This run uses the IHP SG13G2 PDK with a modified .lib file. The gates' delay, capacitance and power values were changed, so the results differ from those of the original IHP SG13G2. The other PDK files (.lef, .gds, wire RC) are unchanged.

===== src/rtl/arith_pkg.sv =====
// Shared arithmetic-library definitions: FSM state encodings and default operand width.
package arith_pkg;

    localparam int ARITH_W = 8;

    typedef enum logic [1:0] {
        ST_IDLE  = 2'd0,
        ST_SHIFT = 2'd1,
        ST_DONE  = 2'd2
    } state_t;

endpackage


===== src/rtl/serial_subtractor_cell.sv =====
// One-bit full subtractor: difference and borrow-out for a - b - bin.
module full_subtractor_cell (
    input  logic a,
    input  logic b,
    input  logic bin,
    output logic d,
    output logic bout
);

    assign d    = a ^ b ^ bin;
    assign bout = (~a & b) | (~(a ^ b) & bin);

endmodule


===== src/rtl/serial_subtractor.sv =====
// Bit-serial LSB-first subtractor: computes A - B one bit per clock with a registered
// borrow, streaming each difference bit and presenting the parallel result on completion.
module serial_subtractor
    import arith_pkg::*;
#(
    parameter int WIDTH = ARITH_W
) (
    input  logic             CLK,
    input  logic             RST,
    input  logic             START,
    input  logic [WIDTH-1:0] A,
    input  logic [WIDTH-1:0] B,
    output logic             BUSY,
    output logic             D_BIT,
    output logic             D_VALID,
    output logic [WIDTH-1:0] DIFF,
    output logic             Bout,
    output logic             DONE
);

    localparam int              CNT_W    = $clog2(WIDTH) + 1;
    localparam logic [CNT_W-1:0] CNT_LAST = CNT_W'(WIDTH - 1);

    state_t             state_r;
    state_t             state_s;
    logic [WIDTH-1:0]   a_r;
    logic [WIDTH-1:0]   b_r;
    logic [WIDTH-1:0]   res_r;
    logic [WIDTH-1:0]   diff_r;
    logic [CNT_W-1:0]   cnt_r;
    logic               br_r;
    logic               busy_r;
    logic               valid_r;
    logic               done_r;
    logic               bout_r;
    logic               d_s;
    logic               bout_s;
    logic               last_s;

    full_subtractor_cell u_cell (
        .a    (a_r[0]),
        .b    (b_r[0]),
        .bin  (br_r),
        .d    (d_s),
        .bout (bout_s)
    );

    assign last_s = (cnt_r == CNT_LAST);

    // Next-state logic; the unused encoding falls back to IDLE.
    always_comb begin
        state_s = ST_IDLE;
        case (state_r)
            ST_IDLE: begin
                if (START) begin
                    state_s = ST_SHIFT;
                end else begin
                    state_s = ST_IDLE;
                end
            end
            ST_SHIFT: begin
                if (last_s) begin
                    state_s = ST_DONE;
                end else begin
                    state_s = ST_SHIFT;
                end
            end
            ST_DONE: state_s = ST_IDLE;
            default: state_s = ST_IDLE;
        endcase
    end

    // State register.
    always_ff @(posedge CLK) begin
        if (RST) begin
            state_r <= ST_IDLE;
        end else begin
            state_r <= state_s;
        end
    end

    // Operand/result datapath and status flags, registered from the next state.
    always_ff @(posedge CLK) begin
        if (RST) begin
            a_r     <= '0;
            b_r     <= '0;
            res_r   <= '0;
            diff_r  <= '0;
            cnt_r   <= '0;
            br_r    <= 1'b0;
            busy_r  <= 1'b0;
            valid_r <= 1'b0;
            done_r  <= 1'b0;
            bout_r  <= 1'b0;
        end else begin
            busy_r  <= (state_s != ST_IDLE);
            valid_r <= (state_s == ST_SHIFT);
            done_r  <= (state_s == ST_DONE);
            case (state_r)
                ST_IDLE: begin
                    if (START) begin
                        a_r    <= A;
                        b_r    <= B;
                        res_r  <= '0;
                        diff_r <= '0;
                        cnt_r  <= '0;
                        br_r   <= 1'b0;
                        bout_r <= 1'b0;
                    end
                end
                ST_SHIFT: begin
                    a_r   <= {1'b0, a_r[WIDTH-1:1]};
                    b_r   <= {1'b0, b_r[WIDTH-1:1]};
                    res_r <= {d_s, res_r[WIDTH-1:1]};
                    br_r  <= bout_s;
                    cnt_r <= cnt_r + CNT_W'(1);
                    // Capture the completed word on the final shift so it is valid alongside DONE.
                    if (last_s) begin
                        diff_r <= {d_s, res_r[WIDTH-1:1]};
                        bout_r <= bout_s;
                    end
                end
                default: begin
                end
            endcase
        end
    end

    assign BUSY    = busy_r;
    assign D_VALID = valid_r;
    assign D_BIT   = valid_r & d_s;
    assign DONE    = done_r;
    assign DIFF    = diff_r;
    assign Bout    = bout_r;

endmodule


===== config.mk =====
export PLATFORM = ihp-sg13g2
export DESIGN_NAME = serial_subtractor
export DESIGN_NICKNAME = d
export VERILOG_FILES = /design/src/rtl/arith_pkg.sv /design/src/rtl/serial_subtractor_cell.sv /design/src/rtl/serial_subtractor.sv
export SDC_FILE = /design/constraint.sdc
export NUM_CORES = 1
export LEC_CHECK = 0
export BUFFER_PORTS_ARGS = -buffer_cell sg13g2_buf_2
export CORE_AREA = 20 20 93 111
export DETAILED_ROUTE_END_ITERATION = 6
export DIE_AREA = 0 0 113 131
export LIB_FILES = /design/modified/sg13g2_stdcell_typ_1p20V_25C.lib
export PLACE_DENSITY = 0.79
export SLEW_MARGIN = 20
export SYNTH_ARGS = -nofsm -noshare
export SYNTH_HDL_FRONTEND = slang
export SYNTH_SLANG_ARGS = --single-unit

===== constraint.sdc =====
create_clock -name CLK -period 1.05 [get_ports CLK]
set_input_delay 0.0525 -clock CLK [delete_from_list [all_inputs] [get_ports CLK]]
set_output_delay 0.0525 -clock CLK [all_outputs]
set_load 0.05 [all_outputs]

===== ihp-sg13g2_excerpts/config.mk =====
# From ihp-sg13g2/config.mk (excerpt)
# A value set with ?= is a default, which the design's own settings replace.
export DONT_USE_CELLS += \
sg13g2_lgcp_1 \
sg13g2_sighold \
sg13g2_slgcp_1 \
sg13g2_dfrbp_2
export IO_PLACER_V ?= Metal2
export IO_PLACER_H ?= Metal3
export MIN_ROUTING_LAYER    ?= Metal2
export MAX_ROUTING_LAYER    ?= Metal5

===== ihp-sg13g2_excerpts/tech.lef =====
# From ihp-sg13g2/lef/sg13g2_tech.lef (excerpt)
LAYER Metal2
  TYPE ROUTING ;
  DIRECTION VERTICAL ;
  PITCH 0.48 ;
  WIDTH 0.20 ;
END Metal2
LAYER Metal3
  TYPE ROUTING ;
  DIRECTION HORIZONTAL ;
  PITCH 0.42 ;
  WIDTH 0.20 ;
END Metal3
LAYER Metal4
  TYPE ROUTING ;
  DIRECTION VERTICAL ;
  PITCH 0.48 ;
  WIDTH 0.20 ;
END Metal4
LAYER Metal5
  TYPE ROUTING ;
  DIRECTION HORIZONTAL ;
  PITCH 0.42 ;
  WIDTH 0.20 ;
END Metal5
# From ihp-sg13g2/lef/sg13g2_stdcell.lef (excerpt)
SITE CoreSite
  CLASS CORE ;
  SIZE 0.48 BY 3.78 ;
END CoreSite

===== ihp-sg13g2_excerpts/setRC.tcl =====
# From ihp-sg13g2/setRC.tcl (excerpt)
# kohm/um and pF/um, for estimates until the routed wires are extracted.
set_layer_rc -layer Metal2 -resistance 2.53519E-03 -capacitance 1.69121E-04
set_layer_rc -layer Metal3 -resistance 1.54329E-03 -capacitance 1.82832E-04
set_layer_rc -layer Metal4 -resistance 6.31424E-04 -capacitance 1.66454E-04
set_layer_rc -layer Metal5 -resistance 6.84051E-04 -capacitance 8.57431E-05
set_wire_rc -signal -resistance 2.07259E-03 -capacitance 1.73072E-04
set_wire_rc -clock -resistance 2.48603E-03 -capacitance 1.44812E-04

===== ihp-sg13g2_excerpts/modified/cells.lib =====
/* modified .lib (not the original values) */
/* Excerpt of the modified library that the flow read. Cells: for some kinds of gate, the type with
   the most instances after synthesis of run 1. Some cells of the worst setup path after synthesis
   of run 1 are included. Delay tables are given for some arcs of that path, cut to the rows and
   columns near its slews and loads. Of an arc's conditions, only those that set its delay on the
   path are kept. The other tables are samples, cut to their first index points. Everything else is
   left out. */
/* /design/modified/sg13g2_stdcell_typ_1p20V_25C.lib (modified) */
library (sg13g2_stdcell_typ_1p20V_25C) {
  delay_model : table_lookup;
  capacitive_load_unit (1,pf);
  leakage_power_unit : "1pW";
  time_unit : "1ns";
  voltage_unit : "1V";
  nom_voltage : 1.2;
  power_lut_template (POWER_7x7ds1) {
    variable_1 : input_transition_time;
    variable_2 : total_output_net_capacitance;
  }
  lu_table_template (TIMING_DELAY_7x7ds1) {
    variable_1 : input_net_transition;
    variable_2 : total_output_net_capacitance;
  }
  power_lut_template (passive_POWER_7x1ds1) {
    variable_1 : input_transition_time;
  }
  cell (sg13g2_a21o_1) {
    area : 12.7008;
    cell_leakage_power : 131.386;
    pin (X) {
      direction : "output";
      function : "((A1*A2)+B1)";
      timing () {
        related_pin : "A1";
        timing_sense : positive_unate;
        timing_type : combinational;
        cell_rise (TIMING_DELAY_7x7ds1) {
          index_1 ("0.0186, 0.0966");
          index_2 ("0.001, 0.0234");
          values ( \
            "0.0759226, 0.142372", \
            "0.109644, 0.176211" \
          );
        }
      }
    }
    pin (A1) {
      direction : "input";
      capacitance : 0.00274476;
    }
    pin (A2) {
      direction : "input";
      capacitance : 0.00283541;
    }
    pin (B1) {
      direction : "input";
      capacitance : 0.00265795;
    }
  }
  cell (sg13g2_and2_1) {
    area : 9.072;
    cell_leakage_power : 145.867;
    pin (X) {
      direction : "output";
      function : "(A*B)";
      timing () {
        related_pin : "A";
        timing_sense : positive_unate;
        timing_type : combinational;
        cell_rise (TIMING_DELAY_7x7ds1) {
          index_1 ("0.0186, 0.0966");
          index_2 ("0.001, 0.0234, 0.039");
          values ( \
            "0.053038, 0.108066, 0.143028", \
            "0.0787898, 0.134596, 0.169498" \
          );
        }
      }
    }
    pin (A) {
      direction : "input";
      capacitance : 0.00274596;
    }
    pin (B) {
      direction : "input";
      capacitance : 0.00273901;
    }
  }
  cell (sg13g2_buf_1) {
    area : 7.2576;
    cell_leakage_power : 133.484;
    pin (X) {
      direction : "output";
      function : "A";
    }
    pin (A) {
      direction : "input";
      capacitance : 0.00239919;
    }
  }
  cell (sg13g2_buf_4) {
    area : 14.5152;
    pin (X) {
      direction : "output";
      function : "A";
      timing () {
        related_pin : "A";
        timing_sense : positive_unate;
        timing_type : combinational;
        cell_fall (TIMING_DELAY_7x7ds1) {
          index_1 ("0.0186, 0.0966");
          index_2 ("0.001, 0.0936");
          values ( \
            "0.0380912, 0.0772541", \
            "0.0609055, 0.100684" \
          );
        }
      }
    }
    pin (A) {
      direction : "input";
      capacitance : 0.00392428;
    }
  }
  cell (sg13g2_dfrbpq_1) {
    area : 48.9888;
    cell_leakage_power : 536.042;
    pin (Q) {
      direction : "output";
      function : "IQ";
      timing () {
        related_pin : "CLK";
        timing_sense : non_unate;
        timing_type : rising_edge;
        cell_rise (TIMING_DELAY_7x7ds1) {
          index_1 ("0.0186, 0.0966");
          index_2 ("0.0648, 0.108");
          values ( \
            "0.276128, 0.374153", \
            "0.30721, 0.405299" \
          );
        }
      }
    }
    pin (CLK) {
      direction : "input";
      capacitance : 0.00243732;
      internal_power () {
        rise_power (passive_POWER_7x1ds1) {
          index_1 ("0.0186, 0.0966, 0.174");
          values ( \
            "0.00740136, 0.00714254, 0.00716022" \
          );
        }
      }
    }
    pin (D) {
      direction : "input";
      capacitance : 0.00124927;
    }
    pin (RESET_B) {
      direction : "input";
      capacitance : 0.00447626;
    }
    ff (IQ,IQN) {
      clear : "RESET_B'";
      clocked_on : "CLK";
      next_state : "D";
    }
  }
  cell (sg13g2_inv_1) {
    area : 5.4432;
    cell_leakage_power : 55.4428;
    pin (Y) {
      direction : "output";
      function : "!(A)";
      timing () {
        related_pin : "A";
        timing_sense : negative_unate;
        timing_type : combinational;
        cell_rise (TIMING_DELAY_7x7ds1) {
          index_1 ("0.0186, 0.0966");
          index_2 ("0.001, 0.0234, 0.039");
          values ( \
            "0.0127501, 0.0526361, 0.0794449", \
            "0.0246967, 0.078975, 0.106852" \
          );
        }
      }
    }
    pin (A) {
      direction : "input";
      capacitance : 0.00289612;
    }
  }
  cell (sg13g2_mux2_1) {
    area : 18.144;
    cell_leakage_power : 157.657;
    pin (X) {
      direction : "output";
      function : "(!S*A0)+(S*A1)";
      timing () {
        related_pin : "A0";
        timing_sense : positive_unate;
        timing_type : combinational;
        cell_rise (TIMING_DELAY_7x7ds1) {
          index_1 ("0.0186, 0.0966, 0.174");
          index_2 ("0.001, 0.0234, 0.039");
          values ( \
            "0.0513233, 0.0972002, 0.126037", \
            "0.0743939, 0.120487, 0.149386", \
            "0.0900933, 0.136767, 0.165759" \
          );
        }
      }
      internal_power () {
        related_pin : "S";
        rise_power (POWER_7x7ds1) {
          index_1 ("0.0186, 0.0966");
          index_2 ("0.001, 0.0234, 0.039");
          values ( \
            "0.0102568, 0.0106868, 0.0107179", \
            "0.0101535, 0.0105618, 0.0106278" \
          );
        }
      }
    }
    pin (A0) {
      direction : "input";
      capacitance : 0.00314202;
    }
    pin (A1) {
      direction : "input";
      capacitance : 0.00325961;
    }
    pin (S) {
      direction : "input";
      capacitance : 0.00570685;
    }
  }
  cell (sg13g2_nand2_1) {
    area : 7.2576;
    cell_leakage_power : 59.3093;
    pin (Y) {
      direction : "output";
      function : "!(A*B)";
      timing () {
        related_pin : "B";
        timing_sense : negative_unate;
        timing_type : combinational;
        cell_fall (TIMING_DELAY_7x7ds1) {
          index_1 ("0.174, 0.3294");
          index_2 ("0.001, 0.0234");
          values ( \
            "0.0599167, 0.159051", \
            "0.0747898, 0.200545" \
          );
        }
      }
    }
    pin (A) {
      direction : "input";
      capacitance : 0.0026262;
    }
    pin (B) {
      direction : "input";
      capacitance : 0.00271009;
    }
  }
  cell (sg13g2_nand2b_1) {
    area : 9.072;
    pin (Y) {
      direction : "output";
      function : "!(!A_N*B)";
      timing () {
        related_pin : "B";
        timing_sense : negative_unate;
        timing_type : combinational;
        cell_fall (TIMING_DELAY_7x7ds1) {
          index_1 ("0.174, 0.3294");
          index_2 ("0.001, 0.0234, 0.039");
          values ( \
            "0.061095, 0.161053, 0.216225", \
            "0.0761461, 0.202314, 0.264247" \
          );
        }
      }
    }
    pin (A_N) {
      direction : "input";
      capacitance : 0.00204038;
    }
    pin (B) {
      direction : "input";
      capacitance : 0.00275309;
    }
  }
  cell (sg13g2_nor2_1) {
    area : 7.2576;
    cell_leakage_power : 55.5587;
    pin (Y) {
      direction : "output";
      function : "!(A+B)";
      internal_power () {
        related_pin : "B";
        rise_power (POWER_7x7ds1) {
          index_1 ("0.0186, 0.0966");
          index_2 ("0.001, 0.0234, 0.039");
          values ( \
            "0.00221144, 0.00262507, 0.00262755", \
            "0.00212886, 0.0023743, 0.00240947" \
          );
        }
      }
    }
    pin (A) {
      direction : "input";
      capacitance : 0.00282783;
    }
    pin (B) {
      direction : "input";
      capacitance : 0.00271473;
    }
  }
  cell (sg13g2_nor4_2) {
    area : 21.7728;
    pin (Y) {
      direction : "output";
      function : "!(A+B+C+D)";
      timing () {
        related_pin : "C";
        timing_sense : negative_unate;
        timing_type : combinational;
        cell_rise (TIMING_DELAY_7x7ds1) {
          index_1 ("0.0186, 0.0966, 0.174");
          index_2 ("0.001, 0.0468, 0.078");
          values ( \
            "0.0988088, 0.395826, 0.595024", \
            "0.124378, 0.424039, 0.623839", \
            "0.141566, 0.45027, 0.650328" \
          );
        }
      }
    }
    pin (A) {
      direction : "input";
      capacitance : 0.00535576;
    }
    pin (B) {
      direction : "input";
      capacitance : 0.00531696;
    }
    pin (C) {
      direction : "input";
      capacitance : 0.00527502;
    }
    pin (D) {
      direction : "input";
      capacitance : 0.00514659;
    }
  }
  cell (sg13g2_o21ai_1) {
    area : 9.072;
    cell_leakage_power : 115.242;
    pin (Y) {
      direction : "output";
      function : "!((A1+A2)*B1)";
      timing () {
        related_pin : "B1";
        timing_sense : negative_unate;
        timing_type : combinational;
        when : "(!A1 * A2)";
        cell_rise (TIMING_DELAY_7x7ds1) {
          index_1 ("0.0186, 0.0966");
          index_2 ("0.001, 0.0234, 0.039");
          values ( \
            "0.0180858, 0.0716655, 0.107744", \
            "0.0344945, 0.101607, 0.13847" \
          );
        }
      }
    }
    pin (A1) {
      direction : "input";
      capacitance : 0.0034727;
    }
    pin (A2) {
      direction : "input";
      capacitance : 0.00344082;
    }
    pin (B1) {
      direction : "input";
      capacitance : 0.00330592;
    }
  }
  cell (sg13g2_or3_2) {
    area : 14.5152;
    cell_leakage_power : 207.87;
    pin (X) {
      direction : "output";
      function : "(A+B+C)";
      timing () {
        related_pin : "A";
        timing_sense : positive_unate;
        timing_type : combinational;
        cell_rise (TIMING_DELAY_7x7ds1) {
          index_1 ("0.0186, 0.0966");
          index_2 ("0.001, 0.0468");
          values ( \
            "0.0692559, 0.137757", \
            "0.109968, 0.179126" \
          );
        }
      }
    }
    pin (A) {
      direction : "input";
      capacitance : 0.0035424;
    }
    pin (B) {
      direction : "input";
      capacitance : 0.00345451;
    }
    pin (C) {
      direction : "input";
      capacitance : 0.00328349;
    }
  }
  cell (sg13g2_tiehi) {
    area : 7.2576;
    cell_leakage_power : 44.7109;
    pin (L_HI) {
      direction : "output";
      function : "1";
    }
  }
  cell (sg13g2_xnor2_1) {
    area : 14.5152;
    cell_leakage_power : 192.819;
    pin (Y) {
      direction : "output";
      function : "!(A^B)";
      timing () {
        related_pin : "A";
        timing_sense : non_unate;
        timing_type : combinational;
        cell_rise (TIMING_DELAY_7x7ds1) {
          index_1 ("0.0186, 0.0966, 0.174");
          index_2 ("0.001, 0.0234");
          values ( \
            "0.0543961, 0.186415", \
            "0.0819378, 0.218583", \
            "0.0990472, 0.246367" \
          );
        }
      }
    }
    pin (A) {
      direction : "input";
      capacitance : 0.00500339;
    }
    pin (B) {
      direction : "input";
      capacitance : 0.0045286;
    }
  }
}

Results with the modified .lib:
Use of the excerpt's cells after synthesis of run 1
{ "synth_cells_by_type": {"columns": ["cell_type", "n", "total_area_um2"], "rows": [
  ["dfrbpq_1", 40, 1959.6],
  ["nor2_1", 34, 246.8],
  ["o21ai_1", 14, 127.0],
  ["mux2_1", 13, 235.9],
  ["inv_1", 13, 70.8],
  ["nand2_1", 12, 87.1],
  ["buf_1", 10, 72.6],
  ["and2_1", 9, 81.6],
  ["a21o_1", 8, 101.6],
  ["nand2b_1", 5, 45.4],
  ["xnor2_1", 3, 43.5],
  ["nor4_2", 1, 21.8],
  ["buf_4", 1, 14.5],
  ["or3_2", 1, 14.5],
  ["tiehi", 1, 7.3],
  ["other types (8)", 29, 281.1],
  ["all cells", 194, 3410.9]
]} }

Worst setup path after synthesis of run 1, arc by arc
No wires, ideal clock.
{ "synth_path_start": {"path_kind": "reg2reg", "launch_clock_arrival_ns": 0.0000} }
{ "synth_arcs": {"columns": ["cell_type", "arc", "edges", "input_slew_ns", "output_load_pF", "arc_delay_ns", "out_arrival_ns"], "rows": [
  ["dfrbpq_1", "CLK -> Q", "rise -> rise", 0.0000, 0.0702, 0.2811, 0.2811],
  ["nand2b_1", "B -> Y", "rise -> fall", 0.2385, 0.0038, 0.0810, 0.3621],
  ["buf_4", "A -> X", "fall -> fall", 0.0500, 0.0498, 0.0681, 0.4301],
  ["nor4_2", "C -> Y", "fall -> rise", 0.0321, 0.0238, 0.2512, 0.6813],
  ["nand2_1", "B -> Y", "rise -> fall", 0.2839, 0.0032, 0.0821, 0.7634],
  ["o21ai_1", "B1 -> Y", "fall -> rise", 0.0512, 0.0012, 0.0256, 0.7890]
]} }
{ "synth_path_end": {"arrival_time_ns": 0.7890, "t_required_ns": 0.9504, "setup_slack_ns": 0.1614} }

Results with the modified .lib:
==> impl_metrics.csv, run 1 <==
group,metric,value,unit
run_status,status,"complete, no violations",
power,p_switching,0.0004576,W
synthesis,synth-seq-cells,40,
power,p_leak,130.3,nW
synthesis,synth_top_area_share,57.45,%
timing,fin_skew,1.591,ps
grt,grt_use_total,5.665,%
clocking,cts_htree_levels,3,
timing,tns,0,ps
synthesis,synthFlopType,"dfrbpq_1",
synthesis,yosys.area.top_type,"dfrbpq_1",
drt,via_count,1434,
drt,routed_wl,5498,µm
synthesis,syn_area,3411,µm²
synthesis,yosysMostFrequentCell,"dfrbpq_1",
power,p_clk_share,23.0,%
timing,relSlewSlack,92.84,%
timing,period_minus_slack,910.3,ps
timing,drv_fanout,0,
timing,fin_crit_sh,86.69,%
grt,antenna_found_initial,0,
clocking,postCtsHoldBufs,0,
clocking,clkTransAtPathRegs,20,ps
critical_path,worstSetupStartpointType,"flip-flop",
power,intPower,0.001723,W
timing,drv_slew,0,
clocking,clk_path_buf_depth,2,
floorplan,initial_core_util,54.13,%
critical_path,worstSetupPathType,"flip-flop to flip-flop",
critical_path,crit_required,1070,ps
min_path,hp-class,"primary input to flip-flop",
timing,fmax,1099,MHz
clocking,cts_tree,"done",
grt,grt_start_max_net_pins,9,
clocking,clock_sinks,40,
timing,rsz0062_at_grt,"no",
drt,metal4WireLength,167,µm
final_layout,n_antenna_cell,0,
drt,ant_nets,0,
timing,hold_slack,48.25,ps
drt,wl_metal2,3107,µm
floorplan,row_count,23,
floorplan,io_pins,32,
power,switching_share,20.98,%
final_layout,nets,296,
synthesis,netlist_instances,194,
synthesis,ys_warn_count,1,
power,seqPwrFrac,67.0,%
power,power_frac_comb,10.1,%
floorplan,taps,0,
floorplan,fp.dieW,113,µm
grt,grt_pass1_vias,1474,
drt,wl_metal3,2224,µm
timing,tightest_slew,179.4,ps
power,ir_worst_vdd,3.517,mV
place,gp_congestion,0.4736,
synthesis,synth_cell_type_count,23,
clocking,cts_buffers,9,
critical_path,rrSetupSlack,140,ps
critical_path,rr_worst_depth,6,
floorplan,coreArea,6301,µm²
floorplan,die_h,131,µm
drt,first_pass_iters,4,
power,powerDensity,529.8,nW/µm²
job,cap_violations,0,
synthesis,ys_top_cells_by_area,"dfrbpq_1 57%, nor2_1 7.2%, mux2_1 6.9%",
final_layout,area_growth,20.69,%
grt,grt_pass1_wl,9007,µm
floorplan,die-area,14800,µm²
final_layout,filler_cell_count,323,
place,io_buffer_count,31,
min_path,whs_path_depth,2,
synthesis,yosysSeqAreaShare,57.45,%
critical_path,path_max_fanout,8,
clocking,cts_resized,0,
grt,overflow,0,
final_layout,drive_gt1_share,16.36,%
drt,drc,0,
place,hpwlAfterDp,4225,µm
timing,hold_viol_final,0,
clocking,cts-root-buf,"buf_4",
drt,via_per_inst,5.215,
critical_path,crit_path_end_kind,"flip-flop",
critical_path,crit_arrival,930,ps
timing,finalSetupViolCount,0,
clocking,clock_latency,130,ps
drt,wl_per_cell,19.99,µm
synthesis,synth.avg_cell_area,17.58,µm²
synthesis,synth_top_cells_by_count,"40 x dfrbpq_1, 34 x nor2_1, 16 x nor3_1",
drt,drtIter0Drc,69,
clocking,cts_setup_buffers,0,
-- state kept, by name, summed over array words and instances, names as in the netlist --
name     count
DIFF         8
a_r          8
b_r          8
res_r        7
cnt_r        4
BUSY         1
Bout         1
DONE         1
D_VALID      1
br_r         1
-- cell usage in the layout, fill, tap and decap left out, drive strengths merged --
master / instances
o21ai: 14
nor2b: 1
xnor2: 3
a22oi: 4
dfrbpq: 40
and2: 9
nor4: 1
nor2: 34
a21oi: 4
inv: 13
nor3: 16
mux2: 13
nand2b: 5
or3: 1
nand3: 2
a21o: 8
tiehi: 40
a221oi: 1
nand2: 12
or2: 1
buf: 53
-- through the flow --
stage | power [W] | setup slack (ps) | util, % | std cells | area, µm²
after floorplan | 0.001629 | 161.4 | - | 233 | 3694
after global placement | 0.001686 | 190.4 | 63.26 | 266 | 3986
after detailed placement | 0.001688 | 148.5 | 63.26 | 266 | 3986
after CTS | 0.002199 | 138.4 | 65.33 | 275 | 4117
after global routing | 0.002289 | 39.48 | 65.33 | 275 | 4117
final | 0.002181 | 139.7 | 65.33 | 275 | 4117
-- final timing paths --
check | start | end
max | D_VALID | b_r[2]
min | RST | cnt_r[2]
max reg2reg | D_VALID | b_r[2]
min reg2reg | DIFF[3] | DIFF[3]
-- worst max-delay path, cell delays in order (launching register included) --
cell and delay (ps):
dfrbpq_1 200, nand2b_1 160, buf_2 110, buf_1 110, mux2_1 100, nor2_1 30, nor3_1 80
-- layout make-up --
class	count	area, µm²	share of cell area [%]
clock buffers	9	130.6	3.173
tie cells	40	290.3	7.052
repair buffers	44	379.2	9.211
multi-input cells	129	1286	31.25
inverters	13	70.76	1.719
flip-flops and latches	40	1960	47.60
-- power by group through the flow --
stage	Combinational (W)	Clock [W]	Sequential [W]
after detailed placement	0.000218	0	0.00147
after global placement	0.000217	0	0.00147
final	0.000220	0.000501	0.00146
after floorplan	0.000156	0	0.00147
after global routing	0.000248	0.000576	0.00147
after CTS	0.000219	0.000518	0.00146
-- per-layer routing --
layer / global-route usage, % / part of all wire [%]
Metal4: 0 / 3.0
Metal3: 7.892 / 40
Metal2: 15.63 / 57
Metal5: 0 / 0
-- cells by family after synthesis --
logic type      synth area share, %
compound gates                9.624
xor+xnor                      1.277
buf+inv                       4.628
flops                         57.45
mux                           6.915
other cells                  0.2128
simple gates                  19.89
Power figures use the tool's default switching activity.
==> run 2, diff against run 1 <==
Settings changed: PLACE_DENSITY 0.79 to default, PLACE_DENSITY_LB_ADDON from default to 0.12.
Results with the modified .lib:
==> run 2 against run 1 <==
Effect of this change:
- total power about the same
- global-route usage about the same
- combinational power about the same
- critical path depth decreased by 1
- clock power decreased by 0.8%
- register-to-register slack improved by 40 ps
- non-clock buffer count increased by 3
- flip-flop and latch count unchanged
==> impl_metrics.csv, run 2 (synthesis gave the netlist of run 1 again) <==
group,metric,value,unit
timing,drv_fanout,0,
floorplan,die_h,131,µm
final_layout,filler_cell_count,320,
timing,hold_viol_final,0,
clocking,cts_setup_buffers,0,
place,gp_congestion,0.4862,
clocking,postCtsHoldBufs,0,
critical_path,worstSetupPathType,"flip-flop to flip-flop",
grt,grt_start_max_net_pins,9,
drt,first_pass_iters,4,
timing,tightest_slew,173.5,ps
floorplan,initial_core_util,54.13,%
critical_path,critical_path.startpoint,"D_VALID",
power,p_leak,129.3,nW
final_layout,area_growth,21.22,%
final_layout,mostFrequentLayoutCells,"40 x dfrbpq_1, 40 x tiehi, 34 x nor2_1",
drt,drtIter0Drc,37,
clocking,clock_latency,130,ps
min_path,hp-class,"primary input to flip-flop",
grt,overflow,0,
drt,via_count,1415,
critical_path,rrSetupSlack,180,ps
grt,grt_pass1_wl,9057,µm
drt,routed_wl,5570,µm
clocking,clk_path_buf_depth,2,
floorplan,fp.dieW,113,µm
drt,ant_nets,0,
critical_path,reg2reg_from,"D_VALID",
run_status,status,"complete, no violations",
floorplan,coreArea,6301,µm²
timing,finalSetupViolCount,0,
min_path,min-delay-start,"RST",
critical_path,crit_path_end_kind,"flip-flop",
final_layout,multi_input_area,1286,µm²
clocking,clkTransAtPathRegs,20,ps
final_layout,n_antenna_cell,0,
timing,relSlewSlack,93.08,%
timing,fin_skew,3.984,ps
place,post-place-ws,169.6,ps
critical_path,crit_arrival,880,ps
clocking,cts_buffers,9,
drt,drc,0,
place,io_buffer_count,31,
timing,setup_ws,181.7,ps
floorplan,taps,0,
critical_path,path_max_fanout,8,
grt,grt_pass1_vias,1507,
timing,drv_slew,0,
floorplan,io_pins,32,
timing,tns,0,ps
drt,via_per_inst,5.090,
clocking,cts_htree_levels,3,
critical_path,crit_required,1070,ps
drt,wl_per_cell,20.04,µm
final_layout,drive_gt1_share,15.47,%
power,ir_worst_vdd,3.914,mV
grt,antenna_found_initial,0,
clocking,clock_sinks,40,
place,hpwlAfterDp,4455,µm
critical_path,worstSetupStartpointType,"flip-flop",
final_layout,ff_latch_area,1960,µm²
timing,period_minus_slack,868.3,ps
floorplan,row_count,23,
clocking,cts-root-buf,"buf_4",
timing,rsz0062_at_grt,"no",
grt,grt_use_total,5.644,%
clocking,cts_tree,"done",
power,powerDensity,527.4,nW/µm²
timing,fin_crit_sh,82.69,%
clocking,cts_resized,0,
timing,fmax,1152,MHz
floorplan,die-area,14800,µm²
final_layout,nets,299,
job,cap_violations,0,
-- run 2: cell types whose count changed in the layout (fill, tap and decap cells not counted), sizes merged --
| cell | previous run | this run |
|---|---|---|
| buf | 53 | 56 |
-- run 2: per-layer routing --
layer	track usage [%]	share of wire, %	vias to the layer above	routed length [µm]
Metal5	0	0	-	0
Metal4	0	1.2	0	69
Metal3	8.387	42	10	2319
Metal2	14.90	57	604	3182
Metal1	-	-	801	-
-- run 2: worst max-delay path, cell delays in order (launching register included) --
cell	delay, ps
dfrbpq_1	210
nand2b_1	160
buf_1	150
mux2_1	110
nor2_1	40
nor3_1	90
-- run 2: final timing paths --
path                                end  depth (start not counted)
worst min register to register  DIFF[0]                          2
worst max register to register   a_r[4]                          5
worst min-delay path             b_r[6]                          2
worst max-delay path             a_r[4]                          5
-- run 2: cell type report --
class / instances / area share, %
flip-flops and latches: 40 / 47.39
clock buffers: 9 / 3.159
inverters: 13 / 1.711
tie cells: 40 / 7.021
repair buffers: 47 / 9.609
multi-input cells: 129 / 31.11
-- run 2: report_power, final --
| group | switching [W] | internal, W | total (W) |
|---|---|---|---|
| Sequential | 0.0000265 | 0.00143 | 0.00146 |
| Combinational | 0.000131 | 0.0000908 | 0.000222 |
| Clock | 0.000299 | 0.000198 | 0.000497 |
-- run 2: metrics by stage --
step / total power [W] / std cells / utilization, % / hold WS (ps) / instance area (µm²)
after floorplan: 0.001629 / 233 / - / 156.7 / 3694
after global placement: 0.001689 / 269 / 63.55 / 173.2 / 4004
after detailed placement: 0.001692 / 269 / 63.55 / 174.3 / 4004
after CTS: 0.002205 / 278 / 65.62 / 39.27 / 4135
after global routing: 0.002302 / 278 / 65.62 / 36.83 / 4135
final: 0.002181 / 278 / 65.62 / 41.49 / 4135
==> run 3, diff against run 2 <==
Settings changed: ABC_AREA from default to 1, CORE_AREA 20 20 93 111 to 20 20 93 110, DIE_AREA 0 0 113 131 to 0 0 113 130.
Clock period 1.05 ns to 0.8 ns, I/O delays scaled along.
Results with the modified .lib:
==> run 3 against run 2 <==
Effect of this change:
- clock power is 29% higher
- first-iteration DRC count rose by 41%
- sequential power is 31% higher
- routed wire length is 2.7% lower
- die area shrank 0.76%
- global-route usage shrank 0.15 points
- final cell count increased by 7.6%
- fmax up 21%
- flip-flop and latch count unchanged
- sequential share of layout area increased by 0.55 points
- critical path depth increased by 1
- setup slack got worse by 97 ps
- largest cell class unchanged
- largest power group unchanged
==> impl_metrics.csv, run 3 <==
group,metric,value,unit
place,gp_congestion,0.4779,
clocking,postCtsHoldBufs,0,
timing,fin_skew,1.246,ps
drt,ant_nets,0,
grt,grt_use_total,5.498,%
clocking,cts_buffers,9,
clocking,clock_latency,130,ps
critical_path,crit_path_end_kind,"flip-flop",
drt,first_pass_iters,4,
final_layout,area_growth,22.78,%
clocking,clock_sinks,40,
clocking,cts-root-buf,"buf_4",
synthesis,syn_area,3329,µm²
critical_path,rrSetupSlack,80,ps
floorplan,die-area,14690,µm²
floorplan,taps,0,
final_layout,n_antenna_cell,0,
min_path,hp-class,"primary input to flip-flop",
final_layout,final_common_cell,"o21ai_1",
final_layout,drive_gt1_share,18.06,%
final_layout,mostFrequentLayoutCells,"48 x o21ai_1, 45 x nand2_1, 40 x dfrbpq_1, 40 x tiehi, 33 x inv_1",
grt,overflow,0,
timing,fmax,1398,MHz
clocking,clkTransAtPathRegs,20,ps
synthesis,ys_top_cells_by_area,"dfrbpq_1 59%, o21ai_1 13%, nand2_1 9.8%",
grt,antenna_found_initial,0,
timing,period_minus_slack,715.1,ps
synthesis,synth-seq-cells,40,
drt,metal4WireLength,94,µm
run_status,status,"complete, no violations",
synthesis,netlist_instances,211,
job,cap_violations,0,
timing,fin_crit_sh,89.39,%
critical_path,reg2reg_from,"cnt_r[0]",
floorplan,io_pins,32,
drt,wl_metal3,2220,µm
place,io_buffer_count,31,
floorplan,row_count,23,
final_layout,final_util,64.87,%
synthesis,synth_cell_type_count,16,
timing,rsz0062_at_grt,"no",
synthesis,ys_warn_count,1,
final_layout,nets,320,
critical_path,endpoint,"DIFF[2]",
timing,drv_fanout,0,
floorplan,coreArea,6301,µm²
timing,tightest_slew,116.3,ps
floorplan,fp.dieW,113,µm
floorplan,initial_core_util,52.84,%
synthesis,synthFlopType,"dfrbpq_1",
timing,finalSetupViolCount,0,
synthesis,synth.avg_cell_area,15.78,µm²
final_layout,filler_cell_count,337,
grt,grt_pass1_wl,8798,µm
place,hpwlAfterDp,4336,µm
power,powerDensity,687.9,nW/µm²
synthesis,yosysSeqAreaShare,58.86,%
clocking,cts_resized,0,
critical_path,crit_arrival,750,ps
drt,drtIter0Drc,52,
grt,grt_start_max_net_pins,9,
drt,top_layer,"Metal4",
drt,via_count,1453,
critical_path,worstSetupStartpointType,"flip-flop",
drt,wl_per_cell,18.13,µm
timing,relSlewSlack,95.36,%
floorplan,die_h,130,µm
final_layout,ff_latch_area,1960,µm²
critical_path,timing.rr.end,"DIFF[2]",
drt,routed_wl,5421,µm
drt,wl_metal2,3106,µm
critical_path,crit_required,830,ps
drt,drc,0,
timing,drv_slew,0,
clocking,clk_path_buf_depth,2,
final_layout,multi_input_area,1114,µm²
clocking,cts_setup_buffers,0,
drt,via_per_inst,4.860,
critical_path,worstSetupPathType,"flip-flop to flip-flop",
timing,hold_viol_final,0,
clocking,cts_tree,"done",
synthesis,yosysMostFrequentCell,"o21ai_1",
synthesis,synth_top_cells_by_count,"48 x o21ai_1, 45 x nand2_1, 40 x dfrbpq_1",
grt,grt_pass1_vias,1485,
critical_path,path_max_fanout,6,
critical_path,rr_worst_depth,6,
clocking,cts_htree_levels,3,
timing,tns,0,ps
synthesis,yosys.area.top_type,"dfrbpq_1",
synthesis,synth_top_area_share,58.86,%
power,p_leak,129.7,nW
power,ir_worst_vdd,8.666,mV
critical_path,critical_path.startpoint,"cnt_r[0]",
run 3: cell count changes after synthesis, sizes merged, moves of 7 or more:
cell | previous run | this run
inv | 13 | 38
and2 | 9 | 0
mux2 | 13 | 1
nor3 | 16 | 0
buf | 11 | 4
nand2 | 12 | 52
nand3 | 2 | 13
o21ai | 14 | 48
nor2 | 34 | 2
run 3: how the worst min path moves through the flow:
stage,from,endpoint,slack [ps],cells past startpoint
floorplan,A[7],a_r[7],120,2
global placement,A[7],a_r[7],160,3
detailed placement,A[7],a_r[7],160,3
CTS,A[7],a_r[7],30,3
global route,B[7],b_r[7],30,3
finish,A[7],a_r[7],30,3
run 3: per-layer routing:
metal	vias up	track usage [%]
Metal3	14	8.445
Metal4	0	0
Metal5	-	0
Metal1	842	-
Metal2	597	14.14
run 3: cell type report:
class                      instances  share of cell area [%]
clock buffer                       9                   3.196
inverter                          38                   5.282
multi-input combinational        128                   27.25
timing repair buffer              44                   9.232
tie                               40                   7.102
sequential                        40                   47.94
run 3: cells by family (layout without fill, tap and decap cells):
| family | Yosys count | after routing | share of synthesized area [%] |
|---|---|---|---|
| AO/OA/AOI/OAI | 50 | 50 | 13.84 |
| buffers and inverters | 42 | 91 | 7.466 |
| flip-flops | 40 | 40 | 58.86 |
| multiplexers | 1 | 1 | 0.5450 |
| other | 1 | 40 | 0.2180 |
| AND/OR/NAND/NOR | 77 | 77 | 19.07 |
run 3: critical path, cell delays in order, from the launching register on:
cell and delay (ps):
dfrbpq_1 160, nand3_1 120, o21ai_1 120, nand2_2 90, buf_1 70, nand3_1 30, o21ai_1 30
run 3: where the power goes:
group / switching (W) / internal, W / total (W)
Combinational: 0.000187 / 0.0000753 / 0.000262
Clock: 0.000383 / 0.000260 / 0.000643
Sequential: 0.0000232 / 0.00188 / 0.00191
Total: 0.000593 / 0.00222 / 0.00281
run 3: stage by stage:
stage | total power (W) | cells | hold WS (ps) | worst slack (ps) | cell area [µm²]
2_1_floorplan | 0.002095 | 250 | 119.5 | 7.253 | 3612
3_3_place_gp | 0.002178 | 290 | 162.0 | 101.3 | 3957
3_5_place_dp | 0.002180 | 290 | 164.4 | 79.56 | 3957
4_1_cts | 0.002854 | 299 | 25.99 | 78.27 | 4088
5_1_grt | 0.002969 | 299 | 30.29 | 9.158 | 4088
6_report | 0.002812 | 299 | 34.38 | 84.85 | 4088
